This run uses the ASAP7 PDK with modified .lib files. The gates' delay, capacitance and power values were changed, so the results differ from those of the original ASAP7. The other PDK files (.lef, .gds, wire RC) are unchanged.

$ cat config.mk
export PLATFORM = asap7
export DESIGN_NAME = ps2_host_tx
export DESIGN_NICKNAME = d
export VERILOG_FILES = /design/src/rtl/ps2_pkg.sv /design/src/rtl/ps2_sync_edge.sv /design/src/rtl/ps2_host_tx.sv
export SDC_FILE = /design/constraint.sdc
export NUM_CORES = 1
export LEC_CHECK = 0
export BC_NLDM_LIB_FILES = /design/modified/asap7sc7p5t_AO_RVT_FF_nldm_211120.lib /design/modified/asap7sc7p5t_INVBUF_RVT_FF_nldm_220122.lib /design/modified/asap7sc7p5t_OA_RVT_FF_nldm_211120.lib /design/modified/asap7sc7p5t_SIMPLE_RVT_FF_nldm_211120.lib /design/modified/asap7sc7p5t_SEQ_RVT_FF_nldm_220123.lib
export BUFFER_PORTS_ARGS = -buffer_cell BUFx2_ASAP7_75t_R
export CAP_MARGIN = 20
export CORE_UTILIZATION = 30
export CORNER = BC
export CTS_CLUSTER_SIZE = 16
export DETAILED_ROUTE_END_ITERATION = 16
export PLACE_DENSITY = 0.46
export SYNTH_ARGS = -nofsm -noshare
export SYNTH_HDL_FRONTEND = slang
export SYNTH_SLANG_ARGS = --single-unit
$ cat constraint.sdc
# times in ps, capacitances in fF
create_clock -name i_clk -period 860 [get_ports i_clk]
set_clock_uncertainty 15 [all_clocks]
set_input_delay 129 -clock i_clk [delete_from_list [all_inputs] [get_ports i_clk]]
set_output_delay 129 -clock i_clk [all_outputs]
set_load 2 [all_outputs]
$ cat src/rtl/ps2_pkg.sv
// Shared PS/2 definitions used by both the host transmitter and the device receive path.
package ps2_pkg;

   localparam int unsigned PS2_TX_FRAME_EDGES = 11;

   typedef enum logic [2:0] {
      TX_IDLE,
      TX_INHIBIT,
      TX_REQ,
      TX_START,
      TX_DATA,
      TX_PARITY,
      TX_STOP,
      TX_WAIT
   } ps2_tx_state_t;

   function automatic int unsigned us2cyc(input int unsigned freq, input int unsigned us);
      return (freq / 1_000_000) * us;
   endfunction

endpackage

$ cat src/rtl/ps2_sync_edge.sv
// Two-flop synchroniser for the PS/2 clock and data pads plus a falling-edge pulse on the clock.
module ps2_sync_edge (
   input  logic i_clk,
   input  logic i_rst_n,
   input  logic i_ps2_clk,
   input  logic i_ps2_data,
   output logic o_clk_s,
   output logic o_data_s,
   output logic o_clk_fall
);

   logic [1:0] r_clk_sync;
   logic [1:0] r_data_sync;
   logic       r_clk_prev;

   // Idle bus level is high; resetting to 1 avoids a spurious fall after reset.
   always_ff @(posedge i_clk) begin
      if (!i_rst_n) begin
         r_clk_sync  <= 2'b11;
         r_data_sync <= 2'b11;
         r_clk_prev  <= 1'b1;
      end else begin
         r_clk_sync  <= {r_clk_sync[0], i_ps2_clk};
         r_data_sync <= {r_data_sync[0], i_ps2_data};
         r_clk_prev  <= r_clk_sync[1];
      end
   end

   assign o_clk_s    = r_clk_sync[1];
   assign o_data_s   = r_data_sync[1];
   assign o_clk_fall = r_clk_prev & ~r_clk_sync[1];

endmodule

$ cat src/rtl/ps2_host_tx.sv
// PS/2 host-to-device transmitter: inhibit, request-to-send, shift one byte on device clocks, check ACK.
module ps2_host_tx
   import ps2_pkg::*;
#(
   parameter int unsigned CLK_FREQ   = 25_000_000,
   parameter int unsigned INHIBIT_US = 120,
   parameter int unsigned TIMEOUT_US = 20000
) (
   input  logic       i_clk,
   input  logic       i_rst_n,
   input  logic       i_tx_valid,
   input  logic [7:0] i_tx_data,
   output logic       o_tx_ready,
   input  logic       i_ps2_clk,
   input  logic       i_ps2_data,
   output logic       o_ps2_clk_oe,
   output logic       o_ps2_data_oe,
   output logic       o_busy,
   output logic       o_done,
   output logic       o_ack_err,
   output logic       o_timeout
);

   localparam int unsigned INHIBIT_CYC = us2cyc(CLK_FREQ, INHIBIT_US);
   localparam int unsigned TIMEOUT_CYC = us2cyc(CLK_FREQ, TIMEOUT_US);
   localparam int unsigned TO_W        = (TIMEOUT_CYC > 1) ? $clog2(TIMEOUT_CYC) : 1;
   localparam logic [15:0]     INH_LAST = 16'(INHIBIT_CYC - 1);
   localparam logic [TO_W-1:0] TO_LAST  = TO_W'(TIMEOUT_CYC - 1);

   ps2_tx_state_t   r_state;
   ps2_tx_state_t   w_next;
   logic [15:0]     r_inh_cnt;
   logic [TO_W-1:0] r_to_cnt;
   logic [7:0]      r_shreg;
   logic [2:0]      r_bitcnt;
   logic            r_parity;
   logic            r_done;
   logic            r_ack_err;
   logic            r_timeout;

   logic w_clk_s;
   logic w_data_s;
   logic w_fall;
   logic w_active;
   logic w_done_set;
   logic w_err_set;
   logic w_to_set;

   ps2_sync_edge u_sync (
      .i_clk      (i_clk),
      .i_rst_n    (i_rst_n),
      .i_ps2_clk  (i_ps2_clk),
      .i_ps2_data (i_ps2_data),
      .o_clk_s    (w_clk_s),
      .o_data_s   (w_data_s),
      .o_clk_fall (w_fall)
   );

   assign w_active = (r_state == TX_START) || (r_state == TX_DATA) ||
                     (r_state == TX_PARITY) || (r_state == TX_STOP);

   always_ff @(posedge i_clk) begin
      if (!i_rst_n) begin
         r_state   <= TX_IDLE;
         r_done    <= 1'b0;
         r_ack_err <= 1'b0;
         r_timeout <= 1'b0;
      end else begin
         r_state   <= w_next;
         r_done    <= w_done_set;
         r_ack_err <= w_err_set;
         r_timeout <= w_to_set;
      end
   end

   // Timeout is checked before the edge so it wins when both land in one cycle.
   always_comb begin
      w_next     = r_state;
      w_done_set = 1'b0;
      w_err_set  = 1'b0;
      w_to_set   = 1'b0;
      case (r_state)
         TX_IDLE:    if (i_tx_valid) w_next = TX_INHIBIT;
         TX_INHIBIT: if (r_inh_cnt == INH_LAST) w_next = TX_REQ;
         TX_REQ:     w_next = TX_START;
         TX_START, TX_DATA, TX_PARITY, TX_STOP: begin
            if (r_to_cnt == TO_LAST) begin
               w_next   = TX_IDLE;
               w_to_set = 1'b1;
            end else if (w_fall) begin
               case (r_state)
                  TX_START:  w_next = TX_DATA;
                  TX_DATA:   if (r_bitcnt == 3'd7) w_next = TX_PARITY;
                  TX_PARITY: w_next = TX_STOP;
                  default: begin
                     if (w_data_s) begin
                        w_next    = TX_IDLE;
                        w_err_set = 1'b1;
                     end else begin
                        w_next = TX_WAIT;
                     end
                  end
               endcase
            end
         end
         TX_WAIT: begin
            if (w_clk_s && w_data_s) begin
               w_next     = TX_IDLE;
               w_done_set = 1'b1;
            end
         end
         default: w_next = TX_IDLE;
      endcase
   end

   always_ff @(posedge i_clk) begin
      if (!i_rst_n) begin
         r_inh_cnt <= '0;
         r_to_cnt  <= '0;
         r_shreg   <= '0;
         r_bitcnt  <= '0;
         r_parity  <= 1'b0;
      end else begin
         if (r_state == TX_IDLE && i_tx_valid) begin
            r_shreg  <= i_tx_data;
            r_parity <= ~^i_tx_data;
            r_bitcnt <= '0;
         end else if (r_state == TX_DATA && w_fall && r_bitcnt != 3'd7) begin
            r_shreg  <= {1'b0, r_shreg[7:1]};
            r_bitcnt <= r_bitcnt + 3'd1;
         end
         r_inh_cnt <= (r_state == TX_INHIBIT) ? r_inh_cnt + 16'd1 : 16'd0;
         if (!w_active)
            r_to_cnt <= '0;
         else if (r_to_cnt != TO_LAST)
            r_to_cnt <= r_to_cnt + TO_W'(1);
      end
   end

   always_comb begin
      o_ps2_clk_oe  = (r_state == TX_INHIBIT) || (r_state == TX_REQ);
      o_ps2_data_oe = 1'b0;
      case (r_state)
         TX_REQ, TX_START: o_ps2_data_oe = 1'b1;
         TX_DATA:          o_ps2_data_oe = ~r_shreg[0];
         TX_PARITY:        o_ps2_data_oe = ~r_parity;
         default:          o_ps2_data_oe = 1'b0;
      endcase
   end

   assign o_tx_ready = (r_state == TX_IDLE);
   assign o_busy     = (r_state != TX_IDLE);
   assign o_done     = r_done;
   assign o_ack_err  = r_ack_err;
   assign o_timeout  = r_timeout;

endmodule

$ cat asap7_excerpts/config.mk
# From asap7/config.mk (excerpt)
# The design's config.mk overrides what is set with ?=.
export DONT_USE_CELLS          = *x1p*_ASAP7* *xp*_ASAP7*
export DONT_USE_CELLS          += SDF* ICG*
export MIN_ROUTING_LAYER       ?= M2
export MIN_CLK_ROUTING_LAYER   ?= M4
export MAX_ROUTING_LAYER       ?= M7
$ cat asap7_excerpts/tech.lef
# From asap7/lef/asap7_tech_1x_201209.lef (excerpt)
LAYER M2
  TYPE ROUTING ;
  DIRECTION HORIZONTAL ;
  WIDTH 0.018 ;
  PITCH 0.045 0.036 ;
END M2
LAYER M3
  TYPE ROUTING ;
  DIRECTION VERTICAL ;
  PITCH 0.036 ;
  WIDTH 0.018 ;
END M3
LAYER M4
  TYPE ROUTING ;
  DIRECTION HORIZONTAL ;
  PITCH 0.048 ;
  WIDTH 0.024 ;
END M4
LAYER M5
  TYPE ROUTING ;
  DIRECTION VERTICAL ;
  PITCH 0.048 ;
  WIDTH 0.024 ;
END M5
LAYER M6
  TYPE ROUTING ;
  DIRECTION HORIZONTAL ;
  PITCH 0.064 ;
  WIDTH 0.032 ;
END M6
LAYER M7
  TYPE ROUTING ;
  DIRECTION VERTICAL ;
  PITCH 0.064 ;
  WIDTH 0.032 ;
  TYPE ROUTING ;
  DIRECTION VERTICAL ;
END M7
# From asap7/lef/asap7sc7p5t_28_R_1x_220121a.lef (excerpt)
SITE asap7sc7p5t
  CLASS CORE ;
  SIZE 0.054 BY 0.270 ;
END asap7sc7p5t
$ cat asap7_excerpts/setRC.tcl
# From asap7/setRC.tcl (excerpt)
# kohm/um and fF/um, for estimates until the routed wires are extracted.
set_layer_rc -layer M2 -resistance 4.62311E-02 -capacitance 1.84542E-01
set_layer_rc -layer M3 -resistance 3.63251E-02 -capacitance 1.53955E-01
set_layer_rc -layer M4 -resistance 2.03083E-02 -capacitance 1.89434E-01
set_layer_rc -layer M5 -resistance 1.93005E-02 -capacitance 1.71593E-01
set_layer_rc -layer M6 -resistance 1.18619E-02 -capacitance 1.76146E-01
set_layer_rc -layer M7 -resistance 1.25311E-02 -capacitance 1.47030E-01
set_wire_rc -signal -resistance 3.23151E-02 -capacitance 1.73323E-01
set_wire_rc -clock -resistance 5.13971E-02 -capacitance 1.44549E-01
$ cat asap7_excerpts/modified/cells.lib
/* Modified .lib (not the original ASAP7 values) */
/* An excerpt, not the whole library; the values are the modified ones that the flow read. It holds,
   for a selection of cell families, the type with the most total area after synthesis of run 1.
   Some cells of the worst setup path after layout of run 1 are included. Some of that path's arcs
   have their delay table, with only the index points near the path's slews and loads. Of an arc's
   conditions, only those that set its delay on the path are kept. Further tables are examples, with
   their first few index points only. All files have the units and conditions of the first. Other
   cells, attributes and tables are omitted. */
/* /design/modified/asap7sc7p5t_AO_RVT_FF_nldm_211120.lib (modified) */
library (asap7sc7p5t_AO_RVT_FF_nldm_211120) {
  delay_model : table_lookup;
  capacitive_load_unit (1,ff);
  leakage_power_unit : "1pW";
  time_unit : "1ps";
  voltage_unit : "1V";
  nom_voltage : 0.77;
  lu_table_template (delay_template_7x7_x1) {
    variable_1 : input_net_transition;
    variable_2 : total_output_net_capacitance;
  }
  cell (AO21x1_ASAP7_75t_R) {
    area : 0.08748;
    leakage_power () {
      value : 117.282;
    }
    pin (Y) {
      direction : output;
      function : "(A1 * A2) + (B)";
      timing () {
        related_pin : "A1";
        timing_sense : positive_unate;
        timing_type : combinational;
        cell_fall (delay_template_7x7_x1) {
          index_1 ("20, 40, 80");
          index_2 ("0.72, 1.44");
          values ( \
            "32.2228, 36.0298", \
            "39.5033, 43.396", \
            "49.9368, 54.0815" \
          );
        }
      }
      timing () {
        related_pin : "B";
        timing_sense : positive_unate;
        timing_type : combinational;
        when : "(!A1 * A2)";
        cell_fall (delay_template_7x7_x1) {
          index_1 ("10, 20");
          index_2 ("0.72, 1.44");
          values ( \
            "27.8542, 31.6337", \
            "31.4675, 35.2846" \
          );
        }
      }
    }
    pin (A1) {
      direction : input;
      capacitance : 0.576607;
    }
    pin (A2) {
      direction : input;
      capacitance : 0.589781;
    }
    pin (B) {
      direction : input;
      capacitance : 0.590051;
    }
  }
}
/* /design/modified/asap7sc7p5t_INVBUF_RVT_FF_nldm_220122.lib (modified) */
library (asap7sc7p5t_INVBUF_RVT_FF_nldm_211120) {
  lu_table_template (delay_template_7x7_x1) {
    variable_1 : input_net_transition;
    variable_2 : total_output_net_capacitance;
  }
  cell (BUFx2_ASAP7_75t_R) {
    area : 0.0729;
    leakage_power () {
      value : 211.358;
    }
    pin (Y) {
      direction : output;
      function : "A";
      timing () {
        related_pin : "A";
        timing_sense : positive_unate;
        timing_type : combinational;
        cell_fall (delay_template_7x7_x1) {
          index_1 ("5, 10, 20");
          index_2 ("1.44, 2.88");
          values ( \
            "16.0741, 18.7266", \
            "18.0396, 20.6941", \
            "21.7903, 24.4553" \
          );
        }
      }
    }
    pin (A) {
      direction : input;
      capacitance : 0.444322;
    }
  }
  cell (INVx1_ASAP7_75t_R) {
    area : 0.04374;
    leakage_power () {
      value : 55.4475;
    }
    pin (Y) {
      direction : output;
      function : "!A";
      timing () {
        related_pin : "A";
        timing_sense : negative_unate;
        timing_type : combinational;
        cell_fall (delay_template_7x7_x1) {
          index_1 ("20, 40, 80, 160");
          index_2 ("2.88, 5.76");
          values ( \
            "29.1486, 43.1359", \
            "37.9494, 55.3173", \
            "48.7626, 72.3226", \
            "62.2457, 93.0627" \
          );
        }
      }
    }
    pin (A) {
      direction : input;
      capacitance : 0.752088;
    }
  }
}
/* /design/modified/asap7sc7p5t_OA_RVT_FF_nldm_211120.lib (modified) */
library (asap7sc7p5t_OA_RVT_FF_nldm_211120) {
  lu_table_template (delay_template_7x7_x1) {
    variable_1 : input_net_transition;
    variable_2 : total_output_net_capacitance;
  }
  cell (OA211x2_ASAP7_75t_R) {
    area : 0.11664;
    leakage_power () {
      value : 215.345;
    }
    pin (Y) {
      direction : output;
      function : "(A1 * B * C) + (A2 * B * C)";
      timing () {
        related_pin : "A1";
        timing_sense : positive_unate;
        timing_type : combinational;
        cell_rise (delay_template_7x7_x1) {
          index_1 ("5, 10, 20");
          index_2 ("1.44, 2.88");
          values ( \
            "25.1667, 28.9166", \
            "27.0123, 30.6378", \
            "30.5657, 34.2792" \
          );
        }
      }
    }
    pin (A1) {
      direction : input;
      capacitance : 0.459991;
    }
    pin (A2) {
      direction : input;
      capacitance : 0.484856;
    }
    pin (B) {
      direction : input;
      capacitance : 0.371464;
    }
    pin (C) {
      direction : input;
      capacitance : 0.380172;
    }
  }
}
/* /design/modified/asap7sc7p5t_SIMPLE_RVT_FF_nldm_211120.lib (modified) */
library (asap7sc7p5t_SIMPLE_RVT_FF_nldm_250407) {
  lu_table_template (delay_template_7x7) {
    variable_1 : input_net_transition;
    variable_2 : total_output_net_capacitance;
  }
  power_lut_template (power_template_7x7) {
    variable_1 : input_transition_time;
    variable_2 : total_output_net_capacitance;
  }
  cell (AND3x1_ASAP7_75t_R) {
    area : 0.08748;
    cell_leakage_power : 94.789;
    leakage_power () {
      value : 94.789;
    }
    pin (Y) {
      direction : output;
      function : "(A * B * C)";
      timing () {
        related_pin : "C";
        timing_sense : positive_unate;
        timing_type : combinational;
        cell_fall (delay_template_7x7) {
          index_1 ("10, 20");
          index_2 ("0.72, 1.44, 2.88");
          values ( \
            "21.3574, 24.5375, 30.3045", \
            "26.0386, 29.2714, 35.0897" \
          );
        }
      }
      internal_power () {
        related_pin : "C";
        rise_power (power_template_7x7) {
          index_1 ("5, 10, 20");
          index_2 ("0.72, 1.44");
          values ( \
            "0.239003, 0.245493", \
            "0.231955, 0.238376", \
            "0.225416, 0.229617" \
          );
        }
      }
    }
    pin (A) {
      direction : input;
      capacitance : 0.614123;
    }
    pin (B) {
      direction : input;
      capacitance : 0.5757;
    }
    pin (C) {
      direction : input;
      capacitance : 0.606692;
    }
  }
  cell (NAND2x1_ASAP7_75t_R) {
    area : 0.08748;
    cell_leakage_power : 121.218;
    leakage_power () {
      value : 121.218;
    }
    pin (Y) {
      direction : output;
      function : "(!A) + (!B)";
      timing () {
        related_pin : "A";
        timing_sense : negative_unate;
        timing_type : combinational;
        cell_rise (delay_template_7x7) {
          index_1 ("5, 10");
          index_2 ("0.72, 1.44, 2.88");
          values ( \
            "10.7018, 13.4649, 18.836", \
            "12.9637, 15.7433, 21.151" \
          );
        }
      }
      internal_power () {
        related_pin : "B";
        rise_power (power_template_7x7) {
          index_1 ("5, 10");
          index_2 ("0.72, 1.44");
          values ( \
            "0.227913, 0.249183", \
            "0.20787, 0.226324" \
          );
        }
      }
    }
    pin (A) {
      direction : input;
      capacitance : 0.841604;
    }
    pin (B) {
      direction : input;
      capacitance : 0.842829;
    }
  }
  cell (NOR2x1_ASAP7_75t_R) {
    area : 0.08748;
    cell_leakage_power : 72.4792;
    leakage_power () {
      value : 72.4792;
    }
    pin (Y) {
      direction : output;
      function : "(!A * !B)";
      timing () {
        related_pin : "A";
        timing_sense : negative_unate;
        timing_type : combinational;
        cell_rise (delay_template_7x7) {
          index_1 ("5, 10");
          index_2 ("0.72, 1.44, 2.88");
          values ( \
            "13.7289, 17.5512, 25.0272", \
            "16.1949, 20.1392, 27.6526" \
          );
        }
      }
    }
    pin (A) {
      direction : input;
      capacitance : 1.14391;
    }
    pin (B) {
      direction : input;
      capacitance : 1.1594;
    }
  }
  cell (OR3x1_ASAP7_75t_R) {
    area : 0.08748;
    cell_leakage_power : 99.0171;
    leakage_power () {
      value : 99.0171;
    }
    pin (Y) {
      direction : output;
      function : "(A) + (B) + (C)";
      timing () {
        related_pin : "A";
        timing_sense : positive_unate;
        timing_type : combinational;
        cell_rise (delay_template_7x7) {
          index_1 ("5, 10, 20");
          index_2 ("0.72, 1.44");
          values ( \
            "18.3734, 22.2016", \
            "20.9616, 24.7947", \
            "24.497, 28.3853" \
          );
        }
      }
    }
    pin (A) {
      direction : input;
      capacitance : 0.594862;
    }
    pin (B) {
      direction : input;
      capacitance : 0.558;
    }
    pin (C) {
      direction : input;
      capacitance : 0.588104;
    }
  }
  cell (XNOR2x2_ASAP7_75t_R) {
    area : 0.16038;
    cell_leakage_power : 392.087;
    leakage_power () {
      value : 392.087;
    }
    pin (Y) {
      direction : output;
      function : "(A * B) + (!A * !B)";
      timing () {
        related_pin : "A";
        timing_sense : non_unate;
        timing_type : combinational;
        cell_rise (delay_template_7x7) {
          index_1 ("5, 10");
          index_2 ("1.44, 2.88");
          values ( \
            "29.4441, 32.6638", \
            "31.0848, 34.3122" \
          );
        }
      }
    }
    pin (A) {
      direction : input;
      capacitance : 1.24458;
    }
    pin (B) {
      direction : input;
      capacitance : 1.16649;
    }
  }
}
/* /design/modified/asap7sc7p5t_SEQ_RVT_FF_nldm_220123.lib (modified) */
library (asap7sc7p5t_SEQ_RVT_FF_nldm_220123) {
  lu_table_template (delay_template_7x7) {
    variable_1 : input_net_transition;
    variable_2 : total_output_net_capacitance;
  }
  power_lut_template (passive_power_template_7x1) {
    variable_1 : input_transition_time;
  }
  cell (DFFHQNx1_ASAP7_75t_R) {
    area : 0.2916;
    leakage_power () {
      value : 336.057;
    }
    pin (QN) {
      direction : output;
      function : "IQN";
      timing () {
        related_pin : "CLK";
        timing_sense : non_unate;
        timing_type : rising_edge;
        cell_rise (delay_template_7x7) {
          index_1 ("10, 20, 40");
          index_2 ("5.76, 11.52");
          values ( \
            "66.5116, 86.4759", \
            "69.736, 89.6823", \
            "74.3721, 94.3181" \
          );
        }
      }
    }
    pin (CLK) {
      direction : input;
      capacitance : 0.464589;
      internal_power () {
        when : "(!D * !QN)";
        fall_power (passive_power_template_7x1) {
          index_1 ("5, 10");
          values ( \
            "0.693441, 0.687844" \
          );
        }
      }
    }
    pin (D) {
      direction : input;
      capacitance : 0.553001;
    }
    ff (IQN,IQNN) {
      clocked_on : "CLK";
      next_state : "!D";
    }
  }
}
The following results are with the modified .lib, not the original.
# Yosys cells after proc, flatten, opt, wreduce, memory -nomap -nowiden
# Cells that the tools add are included.
dict set report totals {
  register_bits 58
  inputBits 13
  out_inout_bits 7
  word_cells 75
}
dict set report op_classes {
  addsub 3
  eq_ne 17
  muxes 15
  bitwise 7
  n_reduce_logical 21
}
# cell count
set op_table {}
lappend op_table {{$mux W3} 7}
lappend op_table {{$add A19 B1 Y19 const B} 1}
lappend op_table {{$eq A19 B19 Y1 const B} 1}
lappend op_table {{$ne A19 B19 Y1 const B} 1}
lappend op_table {{$add A16 B1 Y16 const B} 1}
lappend op_table {{$eq A16 B12 Y1 const B} 1}
lappend op_table {{$mux W8} 2}
lappend op_table {{$eq A3 B3 Y1 const B} 5}
lappend op_table {{$pmux W3 S5} 1}
lappend op_table {{$pmux W3 S3} 1}
lappend op_table {{$reduce_and A2 Y1} 4}
lappend op_table {{$reduce_xnor A8 Y1} 1}
lappend op_table {{$reduce_or A7 Y1} 1}
lappend op_table {{$eq A3 B2 Y1 const B} 2}
lappend op_table {{$ne A2 B2 Y1 const B} 3}
lappend op_table {{$ne A3 B3 Y1 const B} 2}
lappend op_table {{$not A1 Y1} 6}
lappend op_table {{$reduce_and A5 Y1} 1}
lappend op_table {{$logic_and A1 B1 Y1} 4}
lappend op_table {{$logic_or A1 B1 Y1} 4}
lappend op_table {{$ne A4 B4 Y1 const B} 1}
lappend op_table {{$reduce_or A2 Y1} 2}
lappend op_table {{$reduce_or A4 Y1} 1}
lappend op_table {{$add A3 B1 Y3 const B} 1}
lappend op_table {{other kinds (7)} 9}

# Depth between registers and ports, before layout
# Gate-level depths: netlist of run 1.
dict set report logic_depth {
  ltp_word 6
  ltp_mapped 8
  ltp_nobuf 6
}

# Hierarchy
# A second synthesis of run 1 with hierarchy kept.
dict set report unflattened {
  hier_cells 314
  hier_area_um2 41.188
}
# mod instances cells_per_inst area_per_inst_um2 seq_area_each_um2
set modules_own_cells {}
lappend modules_own_cells {ps2_host_tx 1 298 38.841 15.455}
lappend modules_own_cells {ps2_sync_edge 1 16 2.347 1.458}

# Worst setup path before layout of run 1
# No wires, ideal clock.
dict set report synth_timing {
  kind {reg2reg}
  from {reg r_inh_cnt[0]}
  to {reg r_inh_cnt[15]}
  setup_ps 10.9
  arrival_time_ps 385.5
  t_required_ps 834.1
  slack_ps 448.6
  stages_incl_launch_ff 7
  n_path_buf 0
  period_less_slack_ps 411.4
  path_cell_list {DFFHQNx1 -> OR5x1 -> OR3x2 -> OR4x2 -> OR3x2 -> OR3x1 -> AND3x2}
}
dict set report synth_via {
  elab_chain_cells 1
}
# element line_no
set synth_rtl {}
lappend synth_rtl {{start, declared} ps2_host_tx.sv:32} ;# logic [15:0] r_inh_cnt;
lappend synth_rtl {{start signal, assigned} ps2_host_tx.sv:132} ;# r_inh_cnt <= (r_state == TX_INHIBIT) ? r_inh_cnt + 16'd1 : 16'd0;
lappend synth_rtl {{$add A16 B1 Y16} ps2_host_tx.sv:132}
# Every way passes these cells.
# A chain may end at the register's enable or synchronous reset.

# Worst setup path in the final report of run 1
dict set report layout_timing {
  from {reg r_state[0]}
  to {out o_ps2_data_oe}
}
dict set report layout_via {
  elab_chain_cells 3
  elab_cells_between_ends 6
  classes_between {eq/ne: 4; mux: 1; reduce/logical: 1}
}
# element line_no
set layout_rtl {}
lappend layout_rtl {{start, declared} ps2_host_tx.sv:30} ;# ps2_tx_state_t r_state;
lappend layout_rtl {{start signal, assigned} ps2_host_tx.sv:69} ;# r_state <= w_next;
lappend layout_rtl {{$eq A3 B2 Y1} ps2_host_tx.sv:143} ;# case (r_state)
lappend layout_rtl {{$reduce_or A2 Y1} ps2_host_tx.sv:143}
lappend layout_rtl {{$pmux W1 S3 *} ps2_host_tx.sv:143}
lappend layout_rtl {{end, declared} ps2_host_tx.sv:17} ;# output logic o_ps2_data_oe,
# Mark *: on every way between the ends. The rest lies on a longest branch, timed or not.

# The excerpt's cells in the synthesized netlist of run 1
# cell count total_area_um2
set synth_cell_usage {}
lappend synth_cell_usage {DFFHQNx1 58 16.913}
lappend synth_cell_usage {AND3x1 32 2.799}
lappend synth_cell_usage {NAND2x1 32 2.799}
lappend synth_cell_usage {AO21x1 20 1.750}
lappend synth_cell_usage {OA211x2 14 1.633}
lappend synth_cell_usage {XNOR2x2 10 1.604}
lappend synth_cell_usage {BUFx2 20 1.458}
lappend synth_cell_usage {INVx1 30 1.312}
lappend synth_cell_usage {OR3x1 12 1.050}
lappend synth_cell_usage {NOR2x1 7 0.612}
lappend synth_cell_usage {{other types (18)} 91 9.973}
lappend synth_cell_usage {total 326 41.903}

# Worst setup path after layout of run 1, arc by arc
# With extracted wires. A load is pins plus wire; the timer also models wire resistance, so a delay can differ from the table's value at that load.
dict set report layout_launch {
  kind {reg2out}
  launch_clock_arrival_ps 53.2
}
# cell arc edges wire_delay_in_ps input_transition_ps fanout load_fF arc_delay_ps out_arrival_ps
set layout_path_arcs {}
lappend layout_path_arcs {DFFHQNx1 {CLK -> QN} {rise -> rise} 0.0 17.6 9 8.35 77.0 130.2}
lappend layout_path_arcs {INVx1 {A -> Y} {rise -> fall} 1.3 74.2 5 3.47 51.7 183.2}
lappend layout_path_arcs {AO21x1 {A1 -> Y} {fall -> fall} 0.2 68.6 1 0.66 46.6 230.0}
lappend layout_path_arcs {AND3x1 {C -> Y} {fall -> fall} 0.0 14.3 1 0.64 23.0 253.0}
lappend layout_path_arcs {AO21x1 {B -> Y} {fall -> fall} 0.0 12.3 1 0.53 27.7 280.7}
lappend layout_path_arcs {BUFx2 {A -> Y} {fall -> fall} 0.0 13.1 1 2.17 20.4 301.2}
dict set report layout_path_end {
  arrival_time_ps 301.5
  t_required_ps 716.0
  slack_ps 414.5
}

The following results are with the modified .lib, not the original.
==> run summary, run 1 <==
Yosys attributes the largest share of cell area to DFFHQNx1_ASAP7_75t_R, AND3x1_ASAP7_75t_R, NAND2x1_ASAP7_75t_R. Entering global routing, the biggest net connects 26 pins. The placer's final routability congestion estimate is 0.5030. STA classifies the critical path startpoint as a flop. Dividing total power by cell area gives a power density of 5557 nW/um^2. Global routing consumed, on the M2 layer, 10.37% of the routing resources. The analysis attributes to cell leakage a power of 56.23 nW.

The detailed-route DRC error count came out at 0. The relative max-transition margin is 71.51%. The total die area is 190.9 sq um. The number of hold-slack violations in the final timing report was 0. The core occupancy in the finished layout is 34.02%. Setup repair after global routing left no endpoint under its margin. The M3 demand-to-capacity share in global routing came out at 8.789%. In the global route stage, overall resource usage came out at 4.736%. The classification of the worst setup path is flop to output port.

The width of the die is 13.82 um. After detailed routing, the total wire length is 692 um. In this run the most used layer during global routing was M2. Once detailed placement completed, the half-perimeter wirelength came to 496.1 um. The count of pins on the block boundary came out at 20. After detailed routing, the average wire length per cell comes to 1.621 um.

The initialized floorplan defines 43 standard-cell rows. The clock-pin transition on the worst setup and hold timing paths came out at 18 ps. The sequential cell area fraction in the yosys report came out at 40.36%. The starting DRC count in detailed routing came out at 60. The number of hold-repair buffers added at the cts stage came out at 0. The setup slack on the worst flop-to-flop path is 439 ps. The most common cell in the synthesized netlist is DFFHQNx1_ASAP7_75t_R.

The depth of the CTS H-tree is 3. The commonest cells after synthesis are DFFHQNx1_ASAP7_75t_R, AND3x1_ASAP7_75t_R, NAND2x1_ASAP7_75t_R. The gate count after technology mapping came out at 326. The clock insertion delay at the later pin of the skew report is 54 ps. After filler insertion, the fill cell instance count of the layout stands at 660. Once detail routing completed, the nets flagged for antenna violations numbered 0. The total CTS buffers is 9.

The run finished with clean final reports. The layout cell share with drive strength beyond 1 is 32.26%. The non-filler instance count after layout came out at 427. Of the total synthesized cell area, the portion taken by XOR and XNOR cells is 5.741%. The most critical setup path has its endpoint at o_ps2_data_oe. The largest area contributor in the synthesized netlist is DFFHQNx1_ASAP7_75t_R. The standard cell area after detailed placement came out at 44.34 sq um. Setup violations remaining at the end of the flow were counted as 0. The largest fanout on the critical path came out at 9. The number of gates resized after cts came out at 0. Global routing finished with a remaining overflow of 0. Timing analysis after detailed placement gives a worst setup slack of 431.1 ps.

The number of detailed-route iterations in the first pass is 4. Counting flops with an async set or reset pin after synthesis yields a share of 0%. The compound-gate portion of the synthesized area came out at 14.58%. The register area is 16.91 sq um. The global routing M4 resource utilization is 2.061%. The netlist area before placement is 41.90 sq um. TritonCTS built the clock tree.

The class of the most critical hold timing path is flop to flop. The vertical die dimension is 13.82 um. The kind of end point of the critical path is an output port. The area added between synthesis and finish is 10.96%. The most critical setup path has its startpoint at r_state[0]$_SDFFE_PN0P_. The net count of the mapped netlist is 339. The Yosys warning count came out at 1. The initial core utilization came out at 30.66%. The total core area came out at 136.7 sq um. The post-synthesis simple-gate area fraction is 32.71%.

The maximum VDD drop is 0.0009902 V. The repair_antennas step left the layout with diodes totalling 0. In this run, synthesis produced a sequential element count of 58. The proportion of netlist area held by the largest area contributor is 40.36%. The final max-slew violation count was 0.

Port buffering added 19 buffers. Summing all multi-input logic gate instances after layout gives 22.22 sq um. The adder-cell area share of the yosys netlist came out at 0%. The slew of the pin with the lowest slew margin is 91.16 ps. The top achievable clock speed is 2.245 GHz.

The worst register-to-register path begins at r_inh_cnt[0]$_SDFF_PN0_. At the end of the flow, the number of nets in the layout was 349. The number of cells traversed by the worst register-to-register path came out at 6.

The share of the clock period used by the worst path is 51.80%. In this run the post-CTS setup repair buffer count came out at 0. The count of unique library cells instantiated by Yosys is 28. The required time at the endpoint of the critical path is 716 ps. The CTS sink count is 58. The via count of the first global-routing pass came out at 2,547. The slack of the critical path came out at 414.5 ps. The max-cap check violation count came out at 0. The wire length of the first global-routing pass came out at 1.163 mm. The worst register-to-register path ends at r_inh_cnt[15]$_SDFF_PN0_.

The routed via count came out at 2,652. For this run, the leading register cell type out of synthesis is DFFHQNx1_ASAP7_75t_R. The library cell used as clock root buffer is BUFx4_ASAP7_75t_R. The count of placed standard cells including taps came out at 411.

The data arrival time of the worst path is 301 ps. The maximum number of buffers from clock root to sink is 2. The final-layout worst hold slack is 23.31 ps. The total negative slack is 0 ps.

After synthesis, the largest family of logic cells by area is simple AND/OR/NAND/NOR gates. Each instance of the synthesized netlist takes up on average 0.1285 sq um. The overall power is 0.2584 mW. The number of vias per cell came out at 6.211.

With fillers left out, the area of the finished cells amounts to 46.50 sq um. For the finished layout, the period the worst path requires is 445.5 ps.
placed cells by master, fill, tap and decap left out:
| master | count |
|---|---|
| OR4x1_ASAP7_75t_R | 9 |
| AOI21x1_ASAP7_75t_R | 1 |
| DFFHQNx1_ASAP7_75t_R | 58 |
| AND2x2_ASAP7_75t_R | 20 |
| AND5x1_ASAP7_75t_R | 2 |
| OR4x2_ASAP7_75t_R | 1 |
| NOR2x1_ASAP7_75t_R | 7 |
| XOR2x2_ASAP7_75t_R | 5 |
| INVx1_ASAP7_75t_R | 30 |
| OR3x4_ASAP7_75t_R | 1 |
| AO211x2_ASAP7_75t_R | 1 |
| OA211x2_ASAP7_75t_R | 14 |
| OA21x2_ASAP7_75t_R | 5 |
| AO31x2_ASAP7_75t_R | 1 |
| BUFx2_ASAP7_75t_R | 19 |
| AOI211x1_ASAP7_75t_R | 2 |
| AO21x1_ASAP7_75t_R | 20 |
| AND3x1_ASAP7_75t_R | 32 |
| NAND2x1_ASAP7_75t_R | 32 |
| OR3x1_ASAP7_75t_R | 12 |
| XNOR2x2_ASAP7_75t_R | 10 |
| AND4x1_ASAP7_75t_R | 8 |
| OAI21x1_ASAP7_75t_R | 11 |
| BUFx4_ASAP7_75t_R | 9 |
| AND3x2_ASAP7_75t_R | 1 |
| INVx3_ASAP7_75t_R | 3 |
| OR3x2_ASAP7_75t_R | 3 |
| OR2x2_ASAP7_75t_R | 9 |
| BUFx16f_ASAP7_75t_R | 3 |
| OR2x4_ASAP7_75t_R | 4 |
| INVx2_ASAP7_75t_R | 1 |
| OR5x1_ASAP7_75t_R | 7 |
worst min-delay path by stage:
stage                                                   to  slack (ps)  depth (start not counted)                        startpoint
after CTS                 u_sync.r_data_sync[1]$_SDFF_PN1_          24                          1  u_sync.r_data_sync[0]$_SDFF_PN1_
after global routing      u_sync.r_data_sync[1]$_SDFF_PN1_          25                          1  u_sync.r_data_sync[0]$_SDFF_PN1_
after floorplan            u_sync.r_clk_sync[1]$_SDFF_PN1_          23                          1   u_sync.r_clk_sync[0]$_SDFF_PN1_
final                     u_sync.r_data_sync[1]$_SDFF_PN1_          23                          1  u_sync.r_data_sync[0]$_SDFF_PN1_
after detailed placement   u_sync.r_clk_sync[1]$_SDFF_PN1_          24                          1   u_sync.r_clk_sync[0]$_SDFF_PN1_
after global placement     u_sync.r_clk_sync[1]$_SDFF_PN1_          23                          1   u_sync.r_clk_sync[0]$_SDFF_PN1_
registers in the layout, summed over array words and instances (netlist names):
register            flops
o_done                  1
o_ack_err               1
r_inh_cnt              16
u_sync.r_clk_sync       2
r_to_cnt               19
u_sync.r_clk_prev       1
u_sync.r_data_sync      2
r_state                 3
r_bitcnt                3
o_timeout               1
r_parity                1
r_shreg                 8
cell type report:
| class | count | area share [%] |
|---|---|---|
| clock buffer | 12 | 4.045 |
| clock inverter | 4 | 0.5958 |
| inverter | 30 | 2.822 |
| multi-input combinational | 218 | 47.79 |
| sequential | 58 | 36.38 |
| tap | 86 | 5.394 |
| timing repair buffer | 19 | 2.979 |
routing by layer:
metal / part of all wire, % / wire [um]
M2: 44 / 306
M3: 48 / 331
M4: 4.9 / 34
M5: 2.7 / 19
M6: 0 / 0
M7: 0 / 0
where the power goes:
part           total [mW]  internal, mW  switching [mW]
sequential          0.116         0.107         0.00893
combinational      0.0681        0.0331          0.0349
clock              0.0741        0.0362          0.0379
total               0.258         0.177          0.0818
critical path, cell delays in order, from the launching register on:
cell,delay (ps)
DFFHQNx1_ASAP7_75t_R,77
INVx1_ASAP7_75t_R,52
AO21x1_ASAP7_75t_R,47
AND3x1_ASAP7_75t_R,23
AO21x1_ASAP7_75t_R,28
BUFx2_ASAP7_75t_R,20
kinds of logic (layout without fill, tap and decap cells):
kind of cell | Yosys count | count (layout)
and+or+nand+nor | 148 | 148
DFF | 58 | 58
AOI/OAI and AO/OA | 55 | 55
buffers and inverters | 50 | 65
xor gates and xnor gates | 15 | 15
(Power assumes the default switching activity.)
==> run 2, diff against run 1 <==
--- a/config.mk
+++ b/config.mk
@@ -12,7 +12,7 @@
 export CORNER = BC
 export CTS_CLUSTER_SIZE = 16
 export DETAILED_ROUTE_END_ITERATION = 16
-export PLACE_DENSITY = 0.46
+export PLACE_DENSITY = 0.48
 export SYNTH_ARGS = -nofsm -noshare
 export SYNTH_HDL_FRONTEND = slang
 export SYNTH_SLANG_ARGS = --single-unit
==> constraint.sdc (replaced) <==
# times in ps, capacitances in fF
create_clock -name i_clk -period 390 [get_ports i_clk]
set_clock_uncertainty 15 [all_clocks]
set_input_delay 58.5 -clock i_clk [delete_from_list [all_inputs] [get_ports i_clk]]
set_output_delay 58.5 -clock i_clk [all_outputs]
set_load 2 [all_outputs]
The following results are with the modified .lib, not the original.
==> run 2 against run 1 <==
  * Routed wire length rose by 2.5%
  * Clock-buffer cell count unchanged
  * Die area stayed put
  * Critical path type is now flop to flop
  * Register-to-register slack got worse by 410 ps
  * Hold slack lost 7.9 ps
  * Combinational power grew 140%
  * Worst setup slack got worse by 390 ps
  * Sequential cell count unchanged
==> run summary, run 2 (synthesis gave the netlist of run 1 again) <==
The flow ran to the end, and the final reports show no timing, DRC or antenna violations. The wire length of the first global-routing pass is 1.175 mm. STA classifies the critical path startpoint as a flop. The share of the clock period used by the worst path came out at 92.78%. In the final routing, the length of wire on M2 measures 327 um. The power density over the cells came out at 11,430 nW/um^2. The buffer count from post-CTS setup fixing came out at 0. The clock insertion delay at the later pin of the skew report is 52 ps. The largest registers in the layout are r_to_cnt (19), r_inh_cnt (16), r_shreg (8). The die is 13.82 um tall. The clock tree from TritonCTS is done. The starting DRC count in detailed routing came out at 49.

The number of hold-repair buffers added at the cts stage came out at 0. The initial core utilization came out at 30.66%. Data on the critical path arrives at its endpoint at 400 ps.

The leading cell type in the layout, fill and taps excluded is DFFHQNx1_ASAP7_75t_R. The library cell used as clock root buffer is BUFx4_ASAP7_75t_R. Global routing consumed, on the M3 layer, 8.789% of the routing resources. The final-layout worst hold slack came out at 15.42 ps. In this run the deepest clock path goes through 2 buffers. The length of routed M3 wiring is 325 um. The layout cell share with drive strength beyond 1 is 35.47%. The number of hold-slack violations in the final timing report is 0. The setup path with the least slack is of type flop to flop. The max-cap check violation count came out at 0. The leakage power total is 61.36 nW. The post-layout net count came out at 368. The count of nets left with antenna violations after detail routing came out at 0. The layout filler cell count is 668. The number of flip-flops in the largest register came out at 19. The CTS sink count came out at 58. The sum of net half-perimeters after detailed placement is 513.7 um. Net switching is 31.95% of the power. The floorplan step defined a die boundary enclosing 190.9 sq um. The count of pins on the block boundary came out at 20. The global-route total usage across every layer is 4.769%.

After detailed routing, the number of vias per cell comes to 6.124. The minimum clock period after layout is 361.9 ps. The total M4 wirelength after detailed routing is 33 um.

Along the worst path, the maximum fanout reaches 3. Input and output buffers added on the ports amount to 19. The floorplan row count came out at 43.

The routed via count is 2,719. The clock-pin transition on the worst setup and hold timing paths came out at 17 ps. The average routed wire per standard cell is 1.597 um. The width of the die came out at 13.82 um. The required time at the endpoint of the critical path is 429 ps. r_to_cnt holds more flip-flops than any other register. 0 antenna diodes ended up in the layout. For the pin with the worst max-slew slack, the measured transition is 87.93 ps. The via count of the first global-routing pass is 2,575.

The worst-case IR drop observed on VDD is 0.001882 V. The top achievable clock speed came out at 2.764 GHz. Global routing consumed, on the M2 layer, 10.87% of the routing resources. The relative max-transition margin is 72.52%. The number of detailed-route iterations in the first pass came out at 4. Setup violations remaining at the end of the flow were counted as 0. Sequential cells burn 46.2% of the power. In the global route stage, M4 resource usage came out at 1.855%. The layer flagged by global routing as most heavily used is M2. The area added between synthesis and finish came out at 13.57%.

The worst setup path is captured at a flop. The number of clock buffers added by TritonCTS is 9. Post-CTS repair changed the size of 0 cells. Setup repair after global routing left no endpoint under its margin. The final wirelength is 709 um. Summed over all nets, the switching power comes to 0.1738 mW.

The total grt overflow came out at 0. The min-delay analysis places its worst path in the category input port to flop. The detailed-route DRC error count came out at 0. In the layout the commonest cells are DFFHQNx1_ASAP7_75t_R, AND3x1_ASAP7_75t_R, NAND2x1_ASAP7_75t_R.

The cell internal power dissipation is 0.3700 mW. The maximum number of pins on one net before global-route repair is 26. The clock network accounts for 23.9% of the total power. Routability-driven placement finished with a final weighted congestion of 0.4921. The total core area came out at 136.7 sq um.

The completed layout was analyzed and its total power is 0.5439 mW. The setup slack on the worst flop-to-flop path is 28 ps. The final max-slew violation count is 0. The relative contribution of combinational cells to total power is 29.9%. The H-tree generated during clock tree synthesis spans 3 levels.
## run 2: changes by cell type in the layout (fill, tap and decap cells not counted)
cell	before	now
BUFx3_ASAP7_75t_R	0	19
INVx3_ASAP7_75t_R	3	0
BUFx16f_ASAP7_75t_R	3	1
BUFx4f_ASAP7_75t_R	0	2
INVx2_ASAP7_75t_R	1	2
## run 2: path summary, 6_finish.rpt
| kind | from | end | cells after the start |
|---|---|---|---|
| max | r_inh_cnt[4]$_SDFF_PN0_ | r_inh_cnt[15]$_SDFF_PN0_ | 6 |
| min reg2reg | u_sync.r_clk_sync[0]$_SDFF_PN1_ | u_sync.r_clk_sync[1]$_SDFF_PN1_ | 1 |
| max reg2reg | r_inh_cnt[4]$_SDFF_PN0_ | r_inh_cnt[15]$_SDFF_PN0_ | 6 |
| min | i_ps2_clk | u_sync.r_clk_sync[0]$_SDFF_PN1_ | 2 |
## run 2: metal layers
layer,part of all wire [%],vias to the layer above
M7,0,-
M6,0,0
M5,3.1,0
M4,4.7,21
M3,46,73
M2,46,1453
M1,-,1172
## run 2: worst max-delay path: stages (launching register included)
cell and delay [ps]:
DFFHQNx1_ASAP7_75t_R 47, OR5x1_ASAP7_75t_R 67, OR3x2_ASAP7_75t_R 52, OR4x2_ASAP7_75t_R 61, OR3x2_ASAP7_75t_R 53, OR3x1_ASAP7_75t_R 42, AND3x2_ASAP7_75t_R 25
## run 2: metrics by stage
stage / cells / worst slack, ps / TNS, ps / utilization, % / cell area (sq um)
floorplan: 326 / -21.39 / -21.39 / - / 41.90
global placement: 430 / 22.33 / 0 / 33.66 / 46.00
detailed placement: 430 / 20.83 / 0 / 33.66 / 46.00
CTS: 444 / 27.60 / 0 / 34.82 / 47.59
global route: 444 / 19.18 / 0 / 34.82 / 47.59
finish: 444 / 28.14 / 0 / 34.82 / 47.59
## run 2: power groups by stage
stage	clock, mW	combinational, mW	sequential [mW]
3_5_place_dp	0	0.163	0.259
5_1_grt	0.140	0.172	0.252
2_1_floorplan	0	0.144	0.251
4_1_cts	0.134	0.164	0.251
3_3_place_gp	0	0.163	0.259
6_report	0.130	0.163	0.251
## run 2: layout make-up
| type | instances | area, sq um | share of cell area [%] |
|---|---|---|---|
| multi-input cells | 218 | 22.22 | 46.69 |
| flip-flops and latches | 58 | 16.91 | 35.54 |
| repair buffers | 38 | 3.047 | 6.403 |
| well taps | 86 | 2.508 | 5.270 |
| clock buffers | 12 | 1.473 | 3.094 |
| inverters | 30 | 1.312 | 2.757 |
| clock inverters | 2 | 0.1166 | 0.2451 |
==> run 3, diff against run 2 <==
--- a/config.mk
+++ b/config.mk
@@ -8,11 +8,11 @@
 export BC_NLDM_LIB_FILES = /design/modified/asap7sc7p5t_AO_RVT_FF_nldm_211120.lib /design/modified/asap7sc7p5t_INVBUF_RVT_FF_nldm_220122.lib /design/modified/asap7sc7p5t_OA_RVT_FF_nldm_211120.lib /design/modified/asap7sc7p5t_SIMPLE_RVT_FF_nldm_211120.lib /design/modified/asap7sc7p5t_SEQ_RVT_FF_nldm_220123.lib
 export BUFFER_PORTS_ARGS = -buffer_cell BUFx2_ASAP7_75t_R
 export CAP_MARGIN = 20
-export CORE_UTILIZATION = 30
+export CORE_UTILIZATION = 54
 export CORNER = BC
 export CTS_CLUSTER_SIZE = 16
 export DETAILED_ROUTE_END_ITERATION = 16
-export PLACE_DENSITY = 0.48
+export PLACE_DENSITY = 0.76
 export SYNTH_ARGS = -nofsm -noshare
 export SYNTH_HDL_FRONTEND = slang
 export SYNTH_SLANG_ARGS = --single-unit
The following results are with the modified .lib, not the original.
==> run 3 against run 2 <==
  * Cell count shrank 5.6%
  * Design area down 3.0%
  * Hold slack improved by 2.1 ps
  * Combinational power about the same
  * Core utilization rose by 26 points
  * Register-to-register slack worse by 7 ps
==> run summary, run 3 (synthesis gave the netlist of run 1 again) <==
The count of pins on the block boundary is 20. The number of vias per cell came out at 6.735. The count of final setup violators came out at 0.

The data arrival time of the worst path came out at 403 ps. The number of hold-slack violations in the final timing report came out at 0. The path class of the tightest hold or removal check is input port to flop.

The path with the worst hold slack has its endpoint at u_sync.r_data_sync[0]$_SDFF_PN1_. The total negative slack came out at 0 ps. The depth of the CTS H-tree came out at 3. The count of nets left with antenna violations after detail routing is 0. The number of detailed-route iterations in the first pass came out at 4. Clock-pin slew was measured on the worst setup and hold paths at 24 ps. The largest registers in the layout are r_to_cnt (19), r_inh_cnt (16), r_shreg (8).

The kind of end point of the critical path is a flop. The total M4 wirelength after detailed routing came out at 41 um. The startpoint identified for the worst hold timing path is i_ps2_data.

The minimum clock period after layout is 369.2 ps. The total core area is 75.58 sq um. TritonCTS built the clock tree. The max-cap check violation count is 0.

The share of the clock period used by the worst path is 94.66%. The layout cell share with drive strength beyond 1 is 34.93%. In this run the static leakage power is 58.81 nW. After floorplanning, the core was divided into 32 placement rows. In this run, placement finished with an instance count of 404. Timing analysis after detailed placement gives a worst setup slack of 15.81 ps.

The average routed wire per standard cell is 1.527 um. The width of the die came out at 10.81 um. The endpoint identified for the worst register-to-register timing path is r_inh_cnt[15]$_SDFF_PN0_. After clock tree synthesis, the setup repair step added 0 buffers.

The placed instances occupy a cell area of 45.01 sq um. The worst register-to-register path has a setup slack of 21 ps. Relative to the synthesized area, the layout overhead comes to 10.19%. The total die area is 116.8 sq um.

The post-route standard cell area excluding fillers is 46.17 sq um. The final max-slew violation count was 0. The global-route total usage across every layer came out at 7.205%. The slew of the pin with the lowest slew margin is 83.07 ps. The total CTS buffers is 9. The top achievable clock speed came out at 2.709 GHz.

The HPWL after detailed placement is 476.2 um. The number of flip-flops in the largest register came out at 19. By startpoint and endpoint, the worst setup path is classified as flop to flop. Counting flops per register, the top entry is r_to_cnt. The number of hold-repair buffers added at the cts stage came out at 0. Along the worst path, the maximum fanout reaches 3. Setup repair after global routing left no endpoint under its margin. Setup slack closes at 20.83 ps.

Hold timing on the final database bottoms out at a slack of 17.56 ps. During placement, the flow inserted port buffers numbering 19. The vertical die dimension came out at 10.81 um. Clock tree synthesis selected as its root buffer the cell BUFx2_ASAP7_75t_R.

The worst register-to-register path begins at r_inh_cnt[2]$_SDFF_PN0_. The number of gates resized after cts is 0. The final wirelength came out at 640 um. The maximum number of buffers from clock root to sink is 2. The total grt overflow is 0. The start point of the critical path is r_inh_cnt[2]$_SDFF_PN0_. The clock insertion delay at the later pin of the skew report is 50 ps. Measured in cells, the most critical reg-to-reg path has a length of 6. The CTS sink count came out at 58. The wire length of the first global-routing pass is 1.082 mm. The initial core utilization came out at 55.44%. The final route contains 2,822 vias. The first routing iteration left 62 violations.

The flow ran to the end, and the final reports show no timing, DRC or antenna violations. The placer's final routability congestion estimate is 0.5350. The worst setup path is launched from a flop.

The post-layout net count came out at 364. The maximum number of pins on one net before global-route repair is 26. The length of routed M3 wiring is 302 um. The relative max-transition margin came out at 74.04%. The maximum VDD drop is 0.003096 V. At the worst endpoint, the required time is 424 ps. The count of antenna diodes in the layout is 0. The non-filler instance count after layout is 419. The count of cells along the worst hold path is 2.

In the layout the commonest cells are DFFHQNx1_ASAP7_75t_R, AND3x1_ASAP7_75t_R, NAND2x1_ASAP7_75t_R. For this run, design rule violations remaining after detail routing come to 0. The wire length the detailed router placed on M2 is 272 um. In this run the power density over the cells is 11,130 nW/um^2. The via count of the first global-routing pass is 2,579.

Leaving out fill and tap cells, the most frequent cell in the layout is DFFHQNx1_ASAP7_75t_R.
[run 3: per-stage QoR]
stage,utilization [%],total power [mW]
after CTS,61.09,0.5149
after global placement,59.55,0.4171
after floorplan,-,0.3948
after global routing,61.09,0.5316
final,61.09,0.5138
after detailed placement,59.55,0.4180
[run 3: worst max-delay path by stage]
stage | to | slack (ps) | depth (start not counted)
detailed placement | r_inh_cnt[15]$_SDFF_PN0_ | 16 | 6
global placement | r_inh_cnt[15]$_SDFF_PN0_ | 18 | 6
floorplan | r_inh_cnt[15]$_SDFF_PN0_ | -21 | 6
global route | r_inh_cnt[15]$_SDFF_PN0_ | 10 | 6
finish | r_inh_cnt[15]$_SDFF_PN0_ | 21 | 6
CTS | r_inh_cnt[15]$_SDFF_PN0_ | 21 | 6
[run 3: per-layer routing]
layer	share of wire (%)	track usage [%]	up-vias
M1	-	-	1165
M2	43	16.61	1521
M3	47	13.64	111
M4	6.4	2.032	25
M5	3.6	3.037	0
M6	0	0	0
M7	0	0	-
[run 3: power by group]
part           internal [mW]  switching [mW]
Clock                 0.0321          0.0724
Sequential             0.236          0.0135
Combinational         0.0764          0.0836
[run 3: layout make-up]
cell class,count,area (sq um)
multi-input combinational,218,22.22
tap,64,1.866
inverter,30,1.312
timing repair buffer,34,2.697
fill,415,29.41
sequential,58,16.91
clock inverter,3,0.1750
clock buffer,12,0.9914
[run 3: critical path, cell delays in order (launching register included)]
cell and delay (ps):
DFFHQNx1_ASAP7_75t_R 56, OR5x1_ASAP7_75t_R 66, OR3x2_ASAP7_75t_R 50, OR4x2_ASAP7_75t_R 61
OR3x2_ASAP7_75t_R 53, OR3x1_ASAP7_75t_R 42, AND3x2_ASAP7_75t_R 25
